`config.mk`:
```
export PLATFORM = ihp-sg13g2
export DESIGN_NAME = seq_restoring_divider
export DESIGN_NICKNAME = d
export VERILOG_FILES = /design/src/rtl/seq_restoring_divider_pkg.sv /design/src/rtl/seq_restoring_divider_trial_subtractor.sv /design/src/rtl/seq_restoring_divider.sv
export SDC_FILE = /design/constraint.sdc
export NUM_CORES = 1
export LEC_CHECK = 0
export BUFFER_PORTS_ARGS = -buffer_cell sg13g2_buf_2
export CORE_UTILIZATION = 31
export CTS_CLUSTER_DIAMETER = 120
export CTS_CLUSTER_SIZE = 7
export DETAILED_ROUTE_END_ITERATION = 16
export PLACE_DENSITY = 0.57
export SYNTH_ARGS = -nofsm -noshare
export SYNTH_HDL_FRONTEND = slang
export SYNTH_HIERARCHICAL = 1
export SYNTH_SLANG_ARGS = --single-unit
```
`constraint.sdc`:
```
create_clock -name clk -period 4.3 [get_ports clk]
set_clock_uncertainty 0.1 [all_clocks]
set_input_delay 0.86 -clock clk [delete_from_list [all_inputs] [get_ports clk]]
set_output_delay 0.86 -clock clk [all_outputs]
set_load 0.005 [all_outputs]
```
`src/rtl/seq_restoring_divider_pkg.sv`:
```
// Shared definitions for the sequential restoring divider: state encodings
// and the default operand / iteration-counter widths.
package seq_restoring_divider_pkg;

   localparam int DEF_WIDTH = 32;
   localparam int DEF_CNT_W = 6;

   typedef enum logic [1:0] {
      S_IDLE = 2'd0,
      S_RUN  = 2'd1,
      S_DONE = 2'd2
   } divState_t;

   // Number of counter bits needed to index WIDTH iterations.
   function automatic int minCountBits(input int width);
      int bits;
      bits = 1;
      while ((1 << bits) <= width) bits++;
      return bits;
   endfunction

endpackage

```
`src/rtl/seq_restoring_divider_trial_subtractor.sv`:
```
// Combinational N-bit ripple subtractor (a - b) built from a chain of full
// subtractors, one per bit. o_borrowOut is the borrow leaving the MSB stage,
// which is high exactly when a < b as unsigned numbers.
module trial_subtractor #(
   parameter int N = 33
) (
   input  logic [N-1:0] i_a,
   input  logic [N-1:0] i_b,
   output logic [N-1:0] o_diff,
   output logic         o_borrowOut
);

   logic [N:0] w_borrow;

   assign w_borrow[0] = 1'b0;

   for (genvar g = 0; g < N; g++) begin : g_stage
      assign o_diff[g]       = i_a[g] ^ i_b[g] ^ w_borrow[g];
      assign w_borrow[g + 1] = (~i_a[g] & i_b[g]) | (~(i_a[g] ^ i_b[g]) & w_borrow[g]);
   end

   assign o_borrowOut = w_borrow[N];

endmodule

```
`src/rtl/seq_restoring_divider.sv`:
```
// Multi-cycle unsigned restoring divider. One trial subtraction per clock in
// RUN; the subtractor's borrow decides whether the partial remainder is
// restored (quotient bit 0) or replaced by the difference (quotient bit 1).
// A zero divisor skips the iterations and reports div_by_zero directly.
module seq_restoring_divider
   import seq_restoring_divider_pkg::*;
#(
   parameter int WIDTH = DEF_WIDTH,
   parameter int CNT_W = DEF_CNT_W
) (
   input  logic             clk,
   input  logic             rst,
   input  logic             start,
   input  logic [WIDTH-1:0] dividend,
   input  logic [WIDTH-1:0] divisor,
   output logic             busy,
   output logic             done,
   output logic [WIDTH-1:0] quotient,
   output logic [WIDTH-1:0] remainder,
   output logic             div_by_zero
);

   localparam logic [CNT_W-1:0] LAST_COUNT = CNT_W'(WIDTH - 1);

   divState_t        r_state;
   divState_t        w_nextState;
   logic [CNT_W-1:0] r_count;
   logic [WIDTH-1:0] r_q;
   logic [WIDTH-1:0] r_r;
   logic [WIDTH-1:0] r_divisor;
   logic [WIDTH-1:0] r_quotient;
   logic [WIDTH-1:0] r_remainder;
   logic             r_divByZero;

   logic [WIDTH:0]   w_shiftedRem;
   logic [WIDTH:0]   w_trialDiff;
   logic             w_borrow;
   logic             w_restore;
   logic [WIDTH:0]   w_nextRemWide;
   logic [WIDTH-1:0] w_nextRem;
   logic [WIDTH-1:0] w_nextQ;
   logic             w_divisorZero;
   logic             w_lastIter;

   // Shift the next dividend bit into the partial remainder for the trial.
   assign w_shiftedRem  = {r_r, r_q[WIDTH-1]};
   assign w_divisorZero = (divisor == '0);
   assign w_lastIter    = (r_count == LAST_COUNT);

   trial_subtractor #(
      .N (WIDTH + 1)
   ) u_trialSub (
      .i_a         (w_shiftedRem),
      .i_b         ({1'b0, r_divisor}),
      .o_diff      (w_trialDiff),
      .o_borrowOut (w_borrow)
   );

   // A non-borrowing difference is always below the divisor, so its top bit
   // is zero; folding that bit into the select keeps the narrowed remainder
   // exact without a separate truncation path.
   assign w_restore     = w_borrow | w_trialDiff[WIDTH];
   assign w_nextRemWide = w_restore ? w_shiftedRem : w_trialDiff;
   assign w_nextRem     = w_nextRemWide[WIDTH-1:0];
   assign w_nextQ       = {r_q[WIDTH-2:0], ~w_restore};

   // State register; reset always returns the controller to IDLE.
   always_ff @(posedge clk) begin
      if (rst) begin
         r_state <= S_IDLE;
      end else begin
         r_state <= w_nextState;
      end
   end

   // Next-state selection and the status outputs decoded from the state.
   always_comb begin
      w_nextState = r_state;
      busy        = 1'b0;
      done        = 1'b0;
      case (r_state)
         S_IDLE: begin
            if (start) begin
               w_nextState = w_divisorZero ? S_DONE : S_RUN;
            end
         end
         S_RUN: begin
            busy = 1'b1;
            if (w_lastIter) begin
               w_nextState = S_DONE;
            end
         end
         S_DONE: begin
            done        = 1'b1;
            w_nextState = S_IDLE;
         end
         default: begin
            w_nextState = S_IDLE;
         end
      endcase
   end

   // Datapath: operand capture on accept, one iteration per RUN cycle, and
   // result registers that only change when the controller enters DONE.
   always_ff @(posedge clk) begin
      if (rst) begin
         r_count     <= '0;
         r_q         <= '0;
         r_r         <= '0;
         r_divisor   <= '0;
         r_quotient  <= '0;
         r_remainder <= '0;
         r_divByZero <= 1'b0;
      end else begin
         case (r_state)
            S_IDLE: begin
               if (start) begin
                  r_divByZero <= w_divisorZero;
                  if (w_divisorZero) begin
                     r_quotient  <= '1;
                     r_remainder <= dividend;
                  end else begin
                     r_q       <= dividend;
                     r_r       <= '0;
                     r_divisor <= divisor;
                     r_count   <= '0;
                  end
               end
            end
            S_RUN: begin
               r_q     <= w_nextQ;
               r_r     <= w_nextRem;
               r_count <= r_count + CNT_W'(1);
               if (w_lastIter) begin
                  r_quotient  <= w_nextQ;
                  r_remainder <= w_nextRem;
               end
            end
            default: begin
            end
         endcase
      end
   end

   assign quotient    = r_quotient;
   assign remainder   = r_remainder;
   assign div_by_zero = r_divByZero;

endmodule

```
`ihp-sg13g2_excerpts/config.mk`:
```
# From ihp-sg13g2/config.mk (excerpt)
# The design's config.mk overrides what is set with ?=.
export DONT_USE_CELLS += \
sg13g2_lgcp_1 \
sg13g2_sighold \
sg13g2_slgcp_1 \
sg13g2_dfrbp_2
export MIN_ROUTING_LAYER    ?= Metal2
export MAX_ROUTING_LAYER    ?= Metal5
```
`ihp-sg13g2_excerpts/tech.lef`:
```
# From ihp-sg13g2/lef/sg13g2_tech.lef (excerpt)
LAYER Metal2
  TYPE ROUTING ;
  DIRECTION VERTICAL ;
  PITCH 0.48 ;
  WIDTH 0.20 ;
END Metal2
LAYER Metal3
  TYPE ROUTING ;
  DIRECTION HORIZONTAL ;
  PITCH 0.42 ;
  WIDTH 0.20 ;
END Metal3
LAYER Metal4
  TYPE ROUTING ;
  DIRECTION VERTICAL ;
  PITCH 0.48 ;
  WIDTH 0.20 ;
END Metal4
LAYER Metal5
  TYPE ROUTING ;
  DIRECTION HORIZONTAL ;
  PITCH 0.42 ;
  WIDTH 0.20 ;
END Metal5
# From ihp-sg13g2/lef/sg13g2_stdcell.lef (excerpt)
SITE CoreSite
  CLASS CORE ;
  SIZE 0.48 BY 3.78 ;
END CoreSite
```
`ihp-sg13g2_excerpts/setRC.tcl`:
```
# From ihp-sg13g2/setRC.tcl (excerpt)
# Resistance in kohm and capacitance in pF, per um of wire. Final timing uses extracted values instead.
set_layer_rc -layer Metal2 -resistance 2.53519E-03 -capacitance 1.69121E-04
set_layer_rc -layer Metal3 -resistance 1.54329E-03 -capacitance 1.82832E-04
set_layer_rc -layer Metal4 -resistance 6.31424E-04 -capacitance 1.66454E-04
set_layer_rc -layer Metal5 -resistance 6.84051E-04 -capacitance 8.57431E-05
set_wire_rc -signal -resistance 2.07259E-03 -capacitance 1.73072E-04
set_wire_rc -clock -resistance 2.48603E-03 -capacitance 1.44812E-04
```
`ihp-sg13g2_excerpts/cells.lib`:
```
/* Excerpt of the cell library that the flow read, with its values unchanged. It holds, for a
   selection of cell families, the type with the most total area after synthesis of run 1. It also
   covers part of the worst setup path after layout of run 1. Some of that path's arcs have their
   delay table, with only the index points near the path's slews and loads. Of an arc's conditions,
   only those that set its delay on the path are kept. Other cells, attributes and tables are
   omitted. */
/* ihp-sg13g2/lib/sg13g2_stdcell_typ_1p20V_25C.lib */
library (sg13g2_stdcell_typ_1p20V_25C) {
  delay_model : table_lookup;
  capacitive_load_unit (1,pf);
  leakage_power_unit : "1pW";
  time_unit : "1ns";
  voltage_unit : "1V";
  nom_temperature : 25;
  nom_voltage : 1.2;
  operating_conditions (sg13g2_stdcell_typ_1p20V_25C) {
    process : 1;
    temperature : 25;
    voltage : 1.2;
  }
  lu_table_template (TIMING_DELAY_7x7ds1) {
    variable_1 : input_net_transition;
    variable_2 : total_output_net_capacitance;
  }
  cell (sg13g2_a221oi_1) {
    area : 14.5152;
    pin (Y) {
      direction : "output";
      function : "!((A1*A2)+(B1*B2)+C1)";
      max_capacitance : 0.3;
      timing () {
        related_pin : "A2";
        timing_sense : negative_unate;
        timing_type : combinational;
        when : "(A1 * B1 * !B2 * !C1)";
        cell_rise (TIMING_DELAY_7x7ds1) {
          index_1 ("0.0186, 0.0966");
          index_2 ("0.001, 0.0234, 0.039, 0.0648");
          values ( \
            "0.118621, 0.318279, 0.455509, 0.682144", \
            "0.148888, 0.349803, 0.48724, 0.714417" \
          );
        }
      }
    }
    pin (A1) {
      direction : "input";
      capacitance : 0.00296655;
    }
    pin (A2) {
      direction : "input";
      capacitance : 0.00300247;
    }
    pin (B1) {
      direction : "input";
      capacitance : 0.00292453;
    }
    pin (B2) {
      direction : "input";
      capacitance : 0.00302059;
    }
    pin (C1) {
      direction : "input";
      capacitance : 0.0028559;
    }
  }
  cell (sg13g2_buf_2) {
    area : 9.072;
    pin (X) {
      direction : "output";
      function : "A";
      max_capacitance : 0.6;
      timing () {
        related_pin : "A";
        timing_sense : positive_unate;
        timing_type : combinational;
        cell_rise (TIMING_DELAY_7x7ds1) {
          index_1 ("0.174, 0.3294");
          index_2 ("0.001, 0.0468");
          values ( \
            "0.117733, 0.190429", \
            "0.152792, 0.229717" \
          );
        }
      }
    }
    pin (A) {
      direction : "input";
      capacitance : 0.00261926;
    }
  }
  cell (sg13g2_dfrbpq_1) {
    area : 48.9888;
    cell_leakage_power : 510.516;
    pin (Q) {
      direction : "output";
      function : "IQ";
      max_capacitance : 0.3;
    }
    pin (CLK) {
      direction : "input";
      capacitance : 0.00276968;
    }
    pin (D) {
      direction : "input";
      capacitance : 0.00141962;
    }
    pin (RESET_B) {
      direction : "input";
      capacitance : 0.00508666;
    }
    ff (IQ,IQN) {
      clear : "RESET_B'";
      clocked_on : "CLK";
      next_state : "D";
    }
  }
  cell (sg13g2_mux2_1) {
    area : 18.144;
    cell_leakage_power : 246.339;
    pin (X) {
      direction : "output";
      function : "(!S*A0)+(S*A1)";
      max_capacitance : 0.3;
      timing () {
        related_pin : "S";
        timing_sense : negative_unate;
        timing_type : combinational;
        when : "(A0 * !A1)";
        cell_fall (TIMING_DELAY_7x7ds1) {
          index_1 ("0.0966, 0.174, 0.3294");
          index_2 ("0.001, 0.0234, 0.039");
          values ( \
            "0.171992, 0.237997, 0.274246", \
            "0.193266, 0.259153, 0.295551", \
            "0.223782, 0.289763, 0.326061" \
          );
        }
      }
    }
    pin (A0) {
      direction : "input";
      capacitance : 0.00278055;
    }
    pin (A1) {
      direction : "input";
      capacitance : 0.00288461;
    }
    pin (S) {
      direction : "input";
      capacitance : 0.00505031;
    }
  }
  cell (sg13g2_nor2_1) {
    area : 7.2576;
    pin (Y) {
      direction : "output";
      function : "!(A+B)";
      max_capacitance : 0.3;
      timing () {
        related_pin : "B";
        timing_sense : negative_unate;
        timing_type : combinational;
        cell_rise (TIMING_DELAY_7x7ds1) {
          index_1 ("0.0186, 0.0966, 0.174");
          index_2 ("0.001, 0.0234, 0.039");
          values ( \
            "0.0354437, 0.167884, 0.257977", \
            "0.0583183, 0.203188, 0.293381", \
            "0.0706742, 0.236449, 0.327929" \
          );
        }
      }
    }
    pin (A) {
      direction : "input";
      capacitance : 0.00304068;
    }
    pin (B) {
      direction : "input";
      capacitance : 0.00291906;
    }
  }
  cell (sg13g2_o21ai_1) {
    area : 9.072;
    cell_leakage_power : 126.64;
    pin (Y) {
      direction : "output";
      function : "!((A1+A2)*B1)";
      max_capacitance : 0.3;
      timing () {
        related_pin : "B1";
        timing_sense : negative_unate;
        timing_type : combinational;
        when : "(!A1 * A2)";
        cell_rise (TIMING_DELAY_7x7ds1) {
          index_1 ("0.0186, 0.0966");
          index_2 ("0.001, 0.0234");
          values ( \
            "0.0262113, 0.103863", \
            "0.049992, 0.147256" \
          );
        }
      }
    }
    pin (A1) {
      direction : "input";
      capacitance : 0.00337155;
    }
    pin (A2) {
      direction : "input";
      capacitance : 0.0033406;
    }
    pin (B1) {
      direction : "input";
      capacitance : 0.00320963;
    }
  }
  cell (sg13g2_xor2_1) {
    area : 14.5152;
    pin (X) {
      direction : "output";
      function : "(A^B)";
      max_capacitance : 0.3;
      timing () {
        related_pin : "A";
        timing_sense : non_unate;
        timing_type : combinational;
        cell_fall (TIMING_DELAY_7x7ds1) {
          index_1 ("0.0966, 0.174");
          index_2 ("0.001, 0.0234");
          values ( \
            "0.0733045, 0.176361", \
            "0.0923282, 0.208669" \
          );
        }
      }
    }
    pin (A) {
      direction : "input";
      capacitance : 0.00574527;
    }
    pin (B) {
      direction : "input";
      capacitance : 0.00513561;
    }
  }
}
```
Use of the excerpt's cells after synthesis of run 1.
Cells by type: dfrbpq_1 (number 169, area 8279.1 µm²); mux2_1 (number 128, area 2322.4 µm²); o21ai_1 (number 128, area 1161.2 µm²); xor2_1 (number 22, area 319.3 µm²); nor2_1 (number 30, area 217.7 µm²); a221oi_1 (number 14, area 203.2 µm²); buf_2 (number 9, area 81.6 µm²); types not in the excerpt (31) (number 738, area 7204.8 µm²); all cells (number 1238, area 19789.5 µm²).

Cell delays on the worst setup path of the routed design of run 1. With extracted wires. A load is pins plus wire; the timer also models wire resistance, so a delay can differ from the table's value at that load.

Path type: register -> register. Clock arrival at the launching flip-flop: 0.3737 ns.

Arc by arc: dfrbpq_1 (pins CLK to Q, transitions rise to rise, wire delay to the input 0.0000 ns, input slew 0.0274 ns, load 0.0389 pF, cell delay 0.2684 ns, output arrival 0.6422 ns); xor2_1 (pins A to X, transitions rise to fall, wire delay to the input 0.0008 ns, input slew 0.1628 ns, load 0.0163 pF, cell delay 0.1677 ns, output arrival 0.8107 ns); nor3_1 (pins A to Y, transitions fall to rise, wire delay to the input 0.0002 ns, input slew 0.1234 ns, load 0.0088 pF, cell delay 0.1787 ns, output arrival 0.9896 ns); o21ai_1 (pins B1 to Y, transitions rise to fall, wire delay to the input 0.0001 ns, input slew 0.1502 ns, load 0.0079 pF, cell delay 0.0988 ns, output arrival 1.0886 ns); a221oi_1 (pins A2 to Y, transitions fall to rise, wire delay to the input 0.0001 ns, input slew 0.0766 ns, load 0.0300 pF, cell delay 0.3993 ns, output arrival 1.4880 ns); a21oi_2 (pins A2 to Y, transitions rise to fall, wire delay to the input 0.0012 ns, input slew 0.4250 ns, load 0.0114 pF, cell delay 0.1588 ns, output arrival 1.6480 ns); a221oi_1 (pins A1 to Y, transitions fall to rise, wire delay to the input 0.0000 ns, input slew 0.1055 ns, load 0.0183 pF, cell delay 0.2941 ns, output arrival 1.9421 ns); nor4_1 (pins A to Y, transitions rise to fall, wire delay to the input 0.0002 ns, input slew 0.2845 ns, load 0.0070 pF, cell delay 0.1346 ns, output arrival 2.0770 ns); nor4_2 (pins B to Y, transitions fall to rise, wire delay to the input 0.0001 ns, input slew 0.0900 ns, load 0.0137 pF, cell delay 0.2063 ns, output arrival 2.2834 ns); o21ai_1 (pins A1 to Y, transitions rise to fall, wire delay to the input 0.0002 ns, input slew 0.1735 ns, load 0.0076 pF, cell delay 0.1241 ns, output arrival 2.4077 ns); a221oi_1 (pins B1 to Y, transitions fall to rise, wire delay to the input 0.0001 ns, input slew 0.0774 ns, load 0.0088 pF, cell delay 0.1861 ns, output arrival 2.5939 ns); o21ai_1 (pins A1 to Y, transitions rise to fall, wire delay to the input 0.0001 ns, input slew 0.1740 ns, load 0.0102 pF, cell delay 0.1378 ns, output arrival 2.7317 ns); xnor2_1 (pins B to Y, transitions fall to fall, wire delay to the input 0.0001 ns, input slew 0.0912 ns, load 0.0034 pF, cell delay 0.1118 ns, output arrival 2.8436 ns); nor2_1 (pins B to Y, transitions fall to rise, wire delay to the input 0.0000 ns, input slew 0.0456 ns, load 0.0245 pF, cell delay 0.1864 ns, output arrival 3.0301 ns); buf_2 (pins A to X, transitions rise to rise, wire delay to the input 0.0002 ns, input slew 0.2134 ns, load 0.0462 pF, cell delay 0.1983 ns, output arrival 3.2287 ns); buf_1 (pins A to X, transitions rise to rise, wire delay to the input 0.0017 ns, input slew 0.1044 ns, load 0.0548 pF, cell delay 0.2386 ns, output arrival 3.4690 ns); mux2_1 (pins S to X, transitions rise to fall, wire delay to the input 0.0009 ns, input slew 0.2275 ns, load 0.0103 pF, cell delay 0.2310 ns, output arrival 3.7010 ns); mux2_1 (pins A1 to X, transitions fall to fall, wire delay to the input 0.0001 ns, input slew 0.0564 ns, load 0.0049 pF, cell delay 0.1255 ns, output arrival 3.8265 ns); o21ai_1 (pins B1 to Y, transitions fall to rise, wire delay to the input 0.0000 ns, input slew 0.0403 ns, load 0.0043 pF, cell delay 0.0451 ns, output arrival 3.8717 ns); a21oi_1 (pins A2 to Y, transitions rise to fall, wire delay to the input 0.0000 ns, input slew 0.0945 ns, load 0.0025 pF, cell delay 0.0788 ns, output arrival 3.9505 ns).

Arrival: 3.9505 ns. Required time: 4.4524 ns. Path slack: 0.5018 ns.

==> results of run 1 <==
## registers in the layout, summed over array words and instances (netlist names)
register / flops
r_divisor: 32
r_count: 6
r_q: 32
quotient: 32
r_r: 32
r_state: 2
div_by_zero: 1
remainder: 32
## worst min path at each step
stage,end,depth (start not counted)
after CTS,quotient[21],2
after detailed placement,quotient[21],2
final,quotient[28],2
after floorplan,remainder[28],2
after global routing,quotient[23],2
after global placement,quotient[21],2
## final cells by class
| class | count | area, µm² |
|---|---|---|
| Sequential cell | 169 | 8280 |
| Inverter | 60 | 328 |
| Tie cell | 172 | 1250 |
| Clock buffer | 49 | 1500 |
| Fill cell | 4101 | 39500 |
| Clock inverter | 9 | 49.0 |
| Multi-Input combinational cell | 919 | 9890 |
| Timing Repair Buffer | 251 | 2070 |
## report_power, final
group | internal, mW | total, mW | switching [mW]
logic | 0.201 | 0.415 | 0.215
registers | 2.18 | 2.21 | 0.0290
clock network | 1.11 | 1.65 | 0.539
total | 3.50 | 4.28 | 0.782
## kinds of logic (layout without fill, tap and decap cells)
| kind of cell | count (synthesis) | in the layout | synth area share (%) |
|---|---|---|---|
| AND/OR/NAND/NOR | 457 | 457 | 20.9 |
| AO/OA/AOI/OAI | 282 | 282 | 13.5 |
| flip-flops | 169 | 169 | 41.8 |
| buffers and inverters | 148 | 369 | 8.10 |
| multiplexers | 128 | 128 | 11.7 |
| XOR/XNOR | 52 | 52 | 3.81 |
| other | 2 | 172 | 0.0733 |
## cell usage after synthesis
library cell  instances  area share [%]
xor2_1               22             1.6
o21ai_1             128             5.9
inv_2                 1           0.037
and4_1                1           0.073
or3_1                 4            0.26
and2_1                8            0.37
or4_1                 2            0.15
nor2_1               30             1.1
nor3_1               13            0.60
a22oi_1               5            0.27
and3_1                1           0.064
buf_16                6             1.4
tiehi                 1           0.037
or2_1                 7            0.32
inv_1                59             1.6
nor4_2               10             1.1
dfrbpq_1            169              42
buf_4                18             1.3
nand4_1               5            0.28
buf_8                16             1.9
nor2b_1              96             4.4
nand2_1              96             3.5
or2_2                 1           0.055
nand2b_1             90             4.1
buf_2                 9            0.41
mux2_1              128              12
or3_2                 2            0.15
nand3_1              79             3.6
buf_1                39             1.4
tielo                 1           0.037
nor4_1                6            0.33
a21oi_2               1           0.073
a21o_1                8            0.51
or4_2                 1           0.083
xnor2_1              30             2.2
a221oi_1             14             1.0
nand3b_1              5            0.32
a21oi_1             126             5.8
## routing by layer
layer   up-vias  GRT usage [%]
Metal1     4971              -
Metal2     4128           15.6
Metal3      123           11.9
Metal4        0              0
Metal5        -              0
## worst max-delay path, cell delays in order, from the launching register on
cell      delay (ns)
dfrbpq_1        0.27
xor2_1          0.17
nor3_1          0.18
o21ai_1         0.10
a221oi_1        0.40
a21oi_2         0.16
a221oi_1        0.29
nor4_1          0.13
nor4_2          0.21
o21ai_1         0.12
a221oi_1        0.19
o21ai_1         0.14
xnor2_1         0.11
nor2_1          0.19
buf_2           0.20
buf_1           0.24
mux2_1          0.23
mux2_1          0.13
o21ai_1         0.05
a21oi_1         0.08
## through the flow
stage	hold WS, ns	worst slack (ns)	util [%]
2_1_floorplan	0.185	1.26	-
3_3_place_gp	0.187	0.701	34.7
3_5_place_dp	0.191	0.552	34.7
4_1_cts	0.198	0.534	37.2
5_1_grt	0.214	0.247	37.2
6_report	0.194	0.502	37.2
==> impl_summary.md, run 1 <==
Drt
Dividing the detail-routed via count by the number of cells gives 5.66. The routed wire length on Metal3 is 20.7 mm. The residual antenna-violating net count after detailed routing is 0. In this run, the number of DRC markers left after iteration 0 of detailed routing was 505. The routed design has 43.0 mm of wire. In the routed design, unresolved DRC markers number 0. Detailed routing placed a total of 1.01 mm of wire on Metal4. The first detailed-routing pass took 4 iterations. The via count is 9222. The average wire length per cell after detail routing is 26.4 µm. The highest routed metal layer is Metal4.

The routed length on Metal2 is 21.3 mm.

GRT
The initial antenna violation count came to 0. The remaining global-route overflow is 0. Entering global routing, the biggest net connects 17 pins. The global-route wire length before repair is 64.8 mm. The total global-route track usage is 6.79%. The via count of the first global-routing pass is 9497.

Clock network
The tree is rooted in a buf_8. After clock tree synthesis, the repair step resized 0 gates. Buffers inserted to repair hold after CTS numbered 0. The post-CTS setup buffer count is 0. In this run, CTS created clock tree buffers numbering 49. The maximum clock path buffer count is 3. TritonCTS built the clock tree. Clock-pin slew was measured on the worst setup and hold paths at 0.03 ns. The clock latency at the later pin of the worst-skew pair is 0.38 ns. The maximum level of the CTS H-tree is 5.

The number of clock sinks seen by CTS is 169.

Finish
0 antenna diodes ended up in the layout. The finished layout holds 1629 standard cells, fillers aside. The final instance area is 23400 µm². Relative to the synthesized area, the layout overhead comes to 18.1%. The top cell types in the final layout, fill and taps aside, are dfrbpq_1, tiehi, buf_2.

The count of nets after finishing is 1689. The fraction of final layout cells with drive strength greater than 1 is 12.3%.

Timing
The highest attainable clock frequency is 263 MHz. The final critical-path share of the clock period is 88.3%. The aggregate negative setup slack is 0 ns. The headroom to the max-slew limit is 77.6%.

The number of max-fanout violations in the final report is 1. The clock period could shrink to 3.80 ns. The number of endpoints failing setup at the final stage is 0. The max-slew violation total from the final report is 0. Setup repair after global routing left no endpoint under its margin. The actual slew at the worst max-slew pin is 0.561 ns. The count of final hold-check violations came to 0.

Floorplan
The area of the core region is 62900 µm². The floorplan step defined a die boundary enclosing 82700 µm². The floorplan row count is 66.

The overall die width is 288 µm. The initial core utilization is 31.5%. The flow inserted 0 tap cells. The number of placed I/O pins is 134. The vertical die dimension is 288 µm.

Place
The port buffer count is 133. Summed over all nets, the half-perimeter wirelength after detailed placement is 34.8 mm. The routability-driven placement congestion ratio is 0.478.

Summing all placed instances gives a cell area of 21800 µm². The cell total after placement is 1571.

Pwr
In this run the power density over the cells is 183 nW/µm². Summing internal, switching and leakage power gives 4.28 mW. Across the VDD grid, the largest voltage drop is 8460 µV.

The cell leakage power is 2560 nW.

Setup path
The largest fanout of any net on the critical path is 8. STA classifies the critical path startpoint as a register. The endpoint required time on the critical path is 4.45 ns. In this run the critical register-to-register path is captured at remainder[8]. The class of the most critical setup path is reg2reg. The startpoint of the most critical register-to-register path is r_r[3]. The arrival time at the worst endpoint is 3.95 ns. The number of cell instances on the worst register-to-register path is 19.

STA classifies the critical path endpoint as a register. The worst setup path endpoint is remainder[8]. The worst reg-to-reg setup slack is 0.50 ns.

The worst setup path startpoint is r_r[3].

Min path
The class of the worst hold path is reg2reg. The source of the worst hold timing path is quotient[28].

Synthesis
Counting every instance in the synthesized netlist gives 1238. The portion of the post-synthesis area used by sequential elements is 41.8%. The mean instance size in the synthesized netlist is 16.0 µm².

The Yosys step of the flow raised 4 warnings. The number of storage elements in the synthesis netlist is 169. The number of distinct library cell variants in the gate-level netlist after synthesis is 38. The summed instance area of the synthesized netlist is 19800 µm².

Outcome
The flow ran to the end, but the final reports show violations. The final reports fail on max-fanout violations.

Run
The max-capacitance violation count is 0.
(Power assumes the default switching activity.)
==> inputs of run 2 (changes only) <==
clock period = 3.8 ns   (was 4.3 ns; I/O delays follow)
==> run 2 against run 1 <==
Against the previous run: the run still ends with max-fanout violations unresolved; clock-buffer cell count stayed put; global-route usage is 0.086 points lower; setup slack worse by 0.15 ns; total power up 13%; final cell count about the same; die area did not move; first-iteration DRC count fell by 11%; sequential cell count unchanged; sequential power grew 13%; largest power group unchanged.
==> impl_summary.md, run 2 (synthesis results as in run 1) <==
Timing
The number of endpoints failing setup at the final stage is 0 (unchanged). The time the worst path needs with I/O delays and setup is 3.45 ns (-0.351 ns). The actual slew at the worst max-slew pin came to 0.673 ns (+0.112 ns). The number of max-fanout violations in the final report is 1 (unchanged).

The highest attainable clock frequency is 290 MHz (+10%). The aggregate negative setup slack came to 0 ns (unchanged). The final critical-path share of the clock period is 90.7% (+2.4 points). The max-slew violation total from the final report is 0 (unchanged).

The headroom to the max-slew limit is 73.2% (-4.5 points). The count of final hold-check violations is 0 (unchanged). The minimum setup slack in the final design is 0.353 ns (-0.149 ns). Setup repair after global routing left no endpoint under its margin.

Setup path
The worst setup path is launched from a register. The worst register-to-register path ends at remainder[8]. The family of cells with the greatest summed delay on the critical path is compound AO/OA/AOI/OAI gates.

Walking the worst path, the cells encountered are nor2b_1 > o21ai_1 > or4_1 > a221oi_1 > buf_1 > a21oi_2 > a221oi_1 > nor4_1 > nor4_2 > o21ai_1 > a221oi_1 > o21ai_1 > xnor2_1 > nor2_1 > buf_8 > buf_2 > mux2_1 > mux2_1 > o21ai_1 > a21oi_1. The endpoint required time on the critical path is 3.95 ns (-0.50 ns). The worst reg-to-reg setup slack is 0.35 ns (-0.15 ns). The number of cell instances on the worst register-to-register path came to 20 (+1). The critical path in this run is classified as reg2reg. The largest fanout of any net on the critical path came to 8 (unchanged). The cell that appears most often on the critical path is o21ai_1. STA classifies the critical path endpoint as a register. The count of buffering cells on the critical path with inverters included is 3 (+1). The startpoint identified for the worst register-to-register timing path is r_divisor[12]. For this design, the slowest cell found on the critical path is a221oi_1. The highest cell delay on the worst timing path is 0.25 ns (-0.15 ns). The arrival time at the worst endpoint was 3.60 ns (-0.35 ns).

Floorplan
The overall die width is 288 µm (unchanged). The floorplan row count is 66 (unchanged). The vertical die dimension is 288 µm (unchanged).

The area of the core region is 62900 µm² (unchanged). The overall die area was 82700 µm² (unchanged). The number of placed I/O pins was 134 (unchanged). The initial core utilization came to 31.5% (unchanged). The number of well-tap cells placed is 0 (unchanged).

Finish
The number of antenna cells inserted was 0 (unchanged). The filler cell count in the final layout is 4086 (-0.37%). The final cell count without fillers is 1630 (+0.061%). The fraction of final layout cells with drive strength greater than 1 is 12.6% (+0.36 points).

The final instance area was 23400 µm² (+0.16%). The count of nets after finishing is 1690 (+0.059%). The area occupied by multi-input gates is 9890 µm² (unchanged). The area growth from synthesis to layout is 18.3%. In the layout the commonest cells are dfrbpq_1, tiehi, buf_2. The sequential cell area is 8280 µm² (unchanged).

Clock network
The maximum clock path buffer count is 3 (unchanged). The post-cts resize count was 0 (unchanged). The maximum level of the CTS H-tree came to 5 (unchanged).

TritonCTS built the clock tree. The clock latency at the later pin of the worst-skew pair is 0.38 ns (about the same). The post-CTS setup buffer count is 0 (unchanged). The tree is rooted in a buf_8.

The clock-pin slew reported for the worst setup and hold paths after clock tree synthesis is 0.03 ns (about the same). The number of clock sinks seen by CTS was 169 (unchanged). The total of hold buffers inserted after clock tree synthesis is 0 (unchanged). The number of buffers inserted during clock tree synthesis came to 49 (unchanged).

Drt
The count of routing violations after the opening detailed-route iteration is 451 (-11%). The number of design rule violations left after detail routing is 0 (unchanged). The residual antenna-violating net count after detailed routing came to 0 (unchanged). The number of vias per cell is 5.66 (-0.10%). The routed length on Metal2 came to 21.6 mm (+1.8%). The routed wire length on Metal3 is 20.4 mm (-1.4%).

The wire length after detailed routing is 43.0 mm (about the same). The count of TritonRoute iterations in the first routing pass is 5 (+1). The via count is 9218 (-0.043%). The average wire length per cell after detail routing is 26.4 µm (about the same).

The total Metal4 wirelength after detailed routing came to 870 µm (-14%).

Place
The estimated wirelength of the detail-placed design is 35.2 mm (+1.1%). The port buffer count is 133 (unchanged). The total cell area at the placement stage is 21900 µm² (+0.17%). The worst setup timing slack at the placement stage came to 0.375 ns (-0.177 ns). The cell total after placement is 1572 (+0.064%). The routability-driven placement congestion ratio is 0.479 (+0.15%).

Min path
The path class of the tightest hold or removal check is reg2reg. The source of the worst hold timing path is quotient[29]. The number of stages on the worst hold path was 2 (unchanged). For hold timing, the worst endpoint is quotient[29].

Pwr
The total power consumption of the routed design came to 4.85 mW (+13%). The power per cell area is 207 nW/µm² (+13%). The cell leakage power is 2560 nW (about the same). The peak supply drop is 3420 µV (-60%).

Outcome
The checks that failed: max-fanout violations. The run finished, with violations left.

GRT
The via count of the first global-routing pass is 9262 (-2.5%). The remaining global-route overflow is 0 (unchanged). The initial antenna violation count came to 0 (unchanged).

The total global-route track usage is 6.71% (-0.086 points). The global-route wire length before repair is 63.8 mm (-1.5%). The largest net degree at the start of global routing came to 17 (unchanged).

Run
The max-capacitance violation count was 0 (unchanged).
==> run 2: cell count changes in the layout (fill, tap and decap cells not counted), sizes merged <==
cell and change:
buf +1
==> run 2: cell type report <==
class	instances	area share (%)
sequential	169	35.4
inverter	60	1.40
clock buffer	49	6.43
clock inverter	9	0.209
timing repair buffer	252	8.99
multi-input combinational	919	42.3
tie	172	5.33
==> run 2: power breakdown <==
group | switching, mW | total (mW) | internal, mW
logic | 0.244 | 0.473 | 0.228
registers | 0.0320 | 2.50 | 2.47
clock network | 0.612 | 1.87 | 1.26
total | 0.888 | 4.85 | 3.96
==> run 2: per-stage QoR <==
step | utilization (%) | hold slack (ns)
floorplan | - | 0.185
global placement | 34.8 | 0.188
detailed placement | 34.8 | 0.192
CTS | 37.2 | 0.200
global route | 37.2 | 0.214
finish | 37.2 | 0.195
==> run 2: how the worst max path moves through the flow <==
stage	endpoint	startpoint	slack (ns)	cells past startpoint
final	remainder[8]	r_divisor[12]	0.35	20
after global routing	remainder[8]	r_divisor[12]	0.04	20
after CTS	remainder[29]	r_divisor[12]	0.37	19
after detailed placement	remainder[7]	r_divisor[12]	0.38	20
after global placement	remainder[7]	r_r[3]	0.48	20
after floorplan	remainder[1]	r_r[14]	0.76	19
==> run 2: worst reg2reg max path: stages (launching register included) <==
cell and delay (ns):
dfrbpq_1 0.20, nor2b_1 0.20, o21ai_1 0.16, or4_1 0.23
a221oi_1 0.09, buf_1 0.16, a21oi_2 0.11, a221oi_1 0.25
nor4_1 0.12, nor4_2 0.19, o21ai_1 0.12, a221oi_1 0.19
o21ai_1 0.14, xnor2_1 0.11, nor2_1 0.18, buf_8 0.15
buf_2 0.16, mux2_1 0.22, mux2_1 0.13, o21ai_1 0.04
a21oi_1 0.07
==> run 2: routing by layer <==
layer | track usage [%] | up-vias | share of wire, %
Metal1 | - | 4967 | -
Metal2 | 15.4 | 4085 | 50
Metal4 | 0.0777 | 2 | 2.0
Metal3 | 11.7 | 164 | 48
Metal5 | 0 | - | 0.091
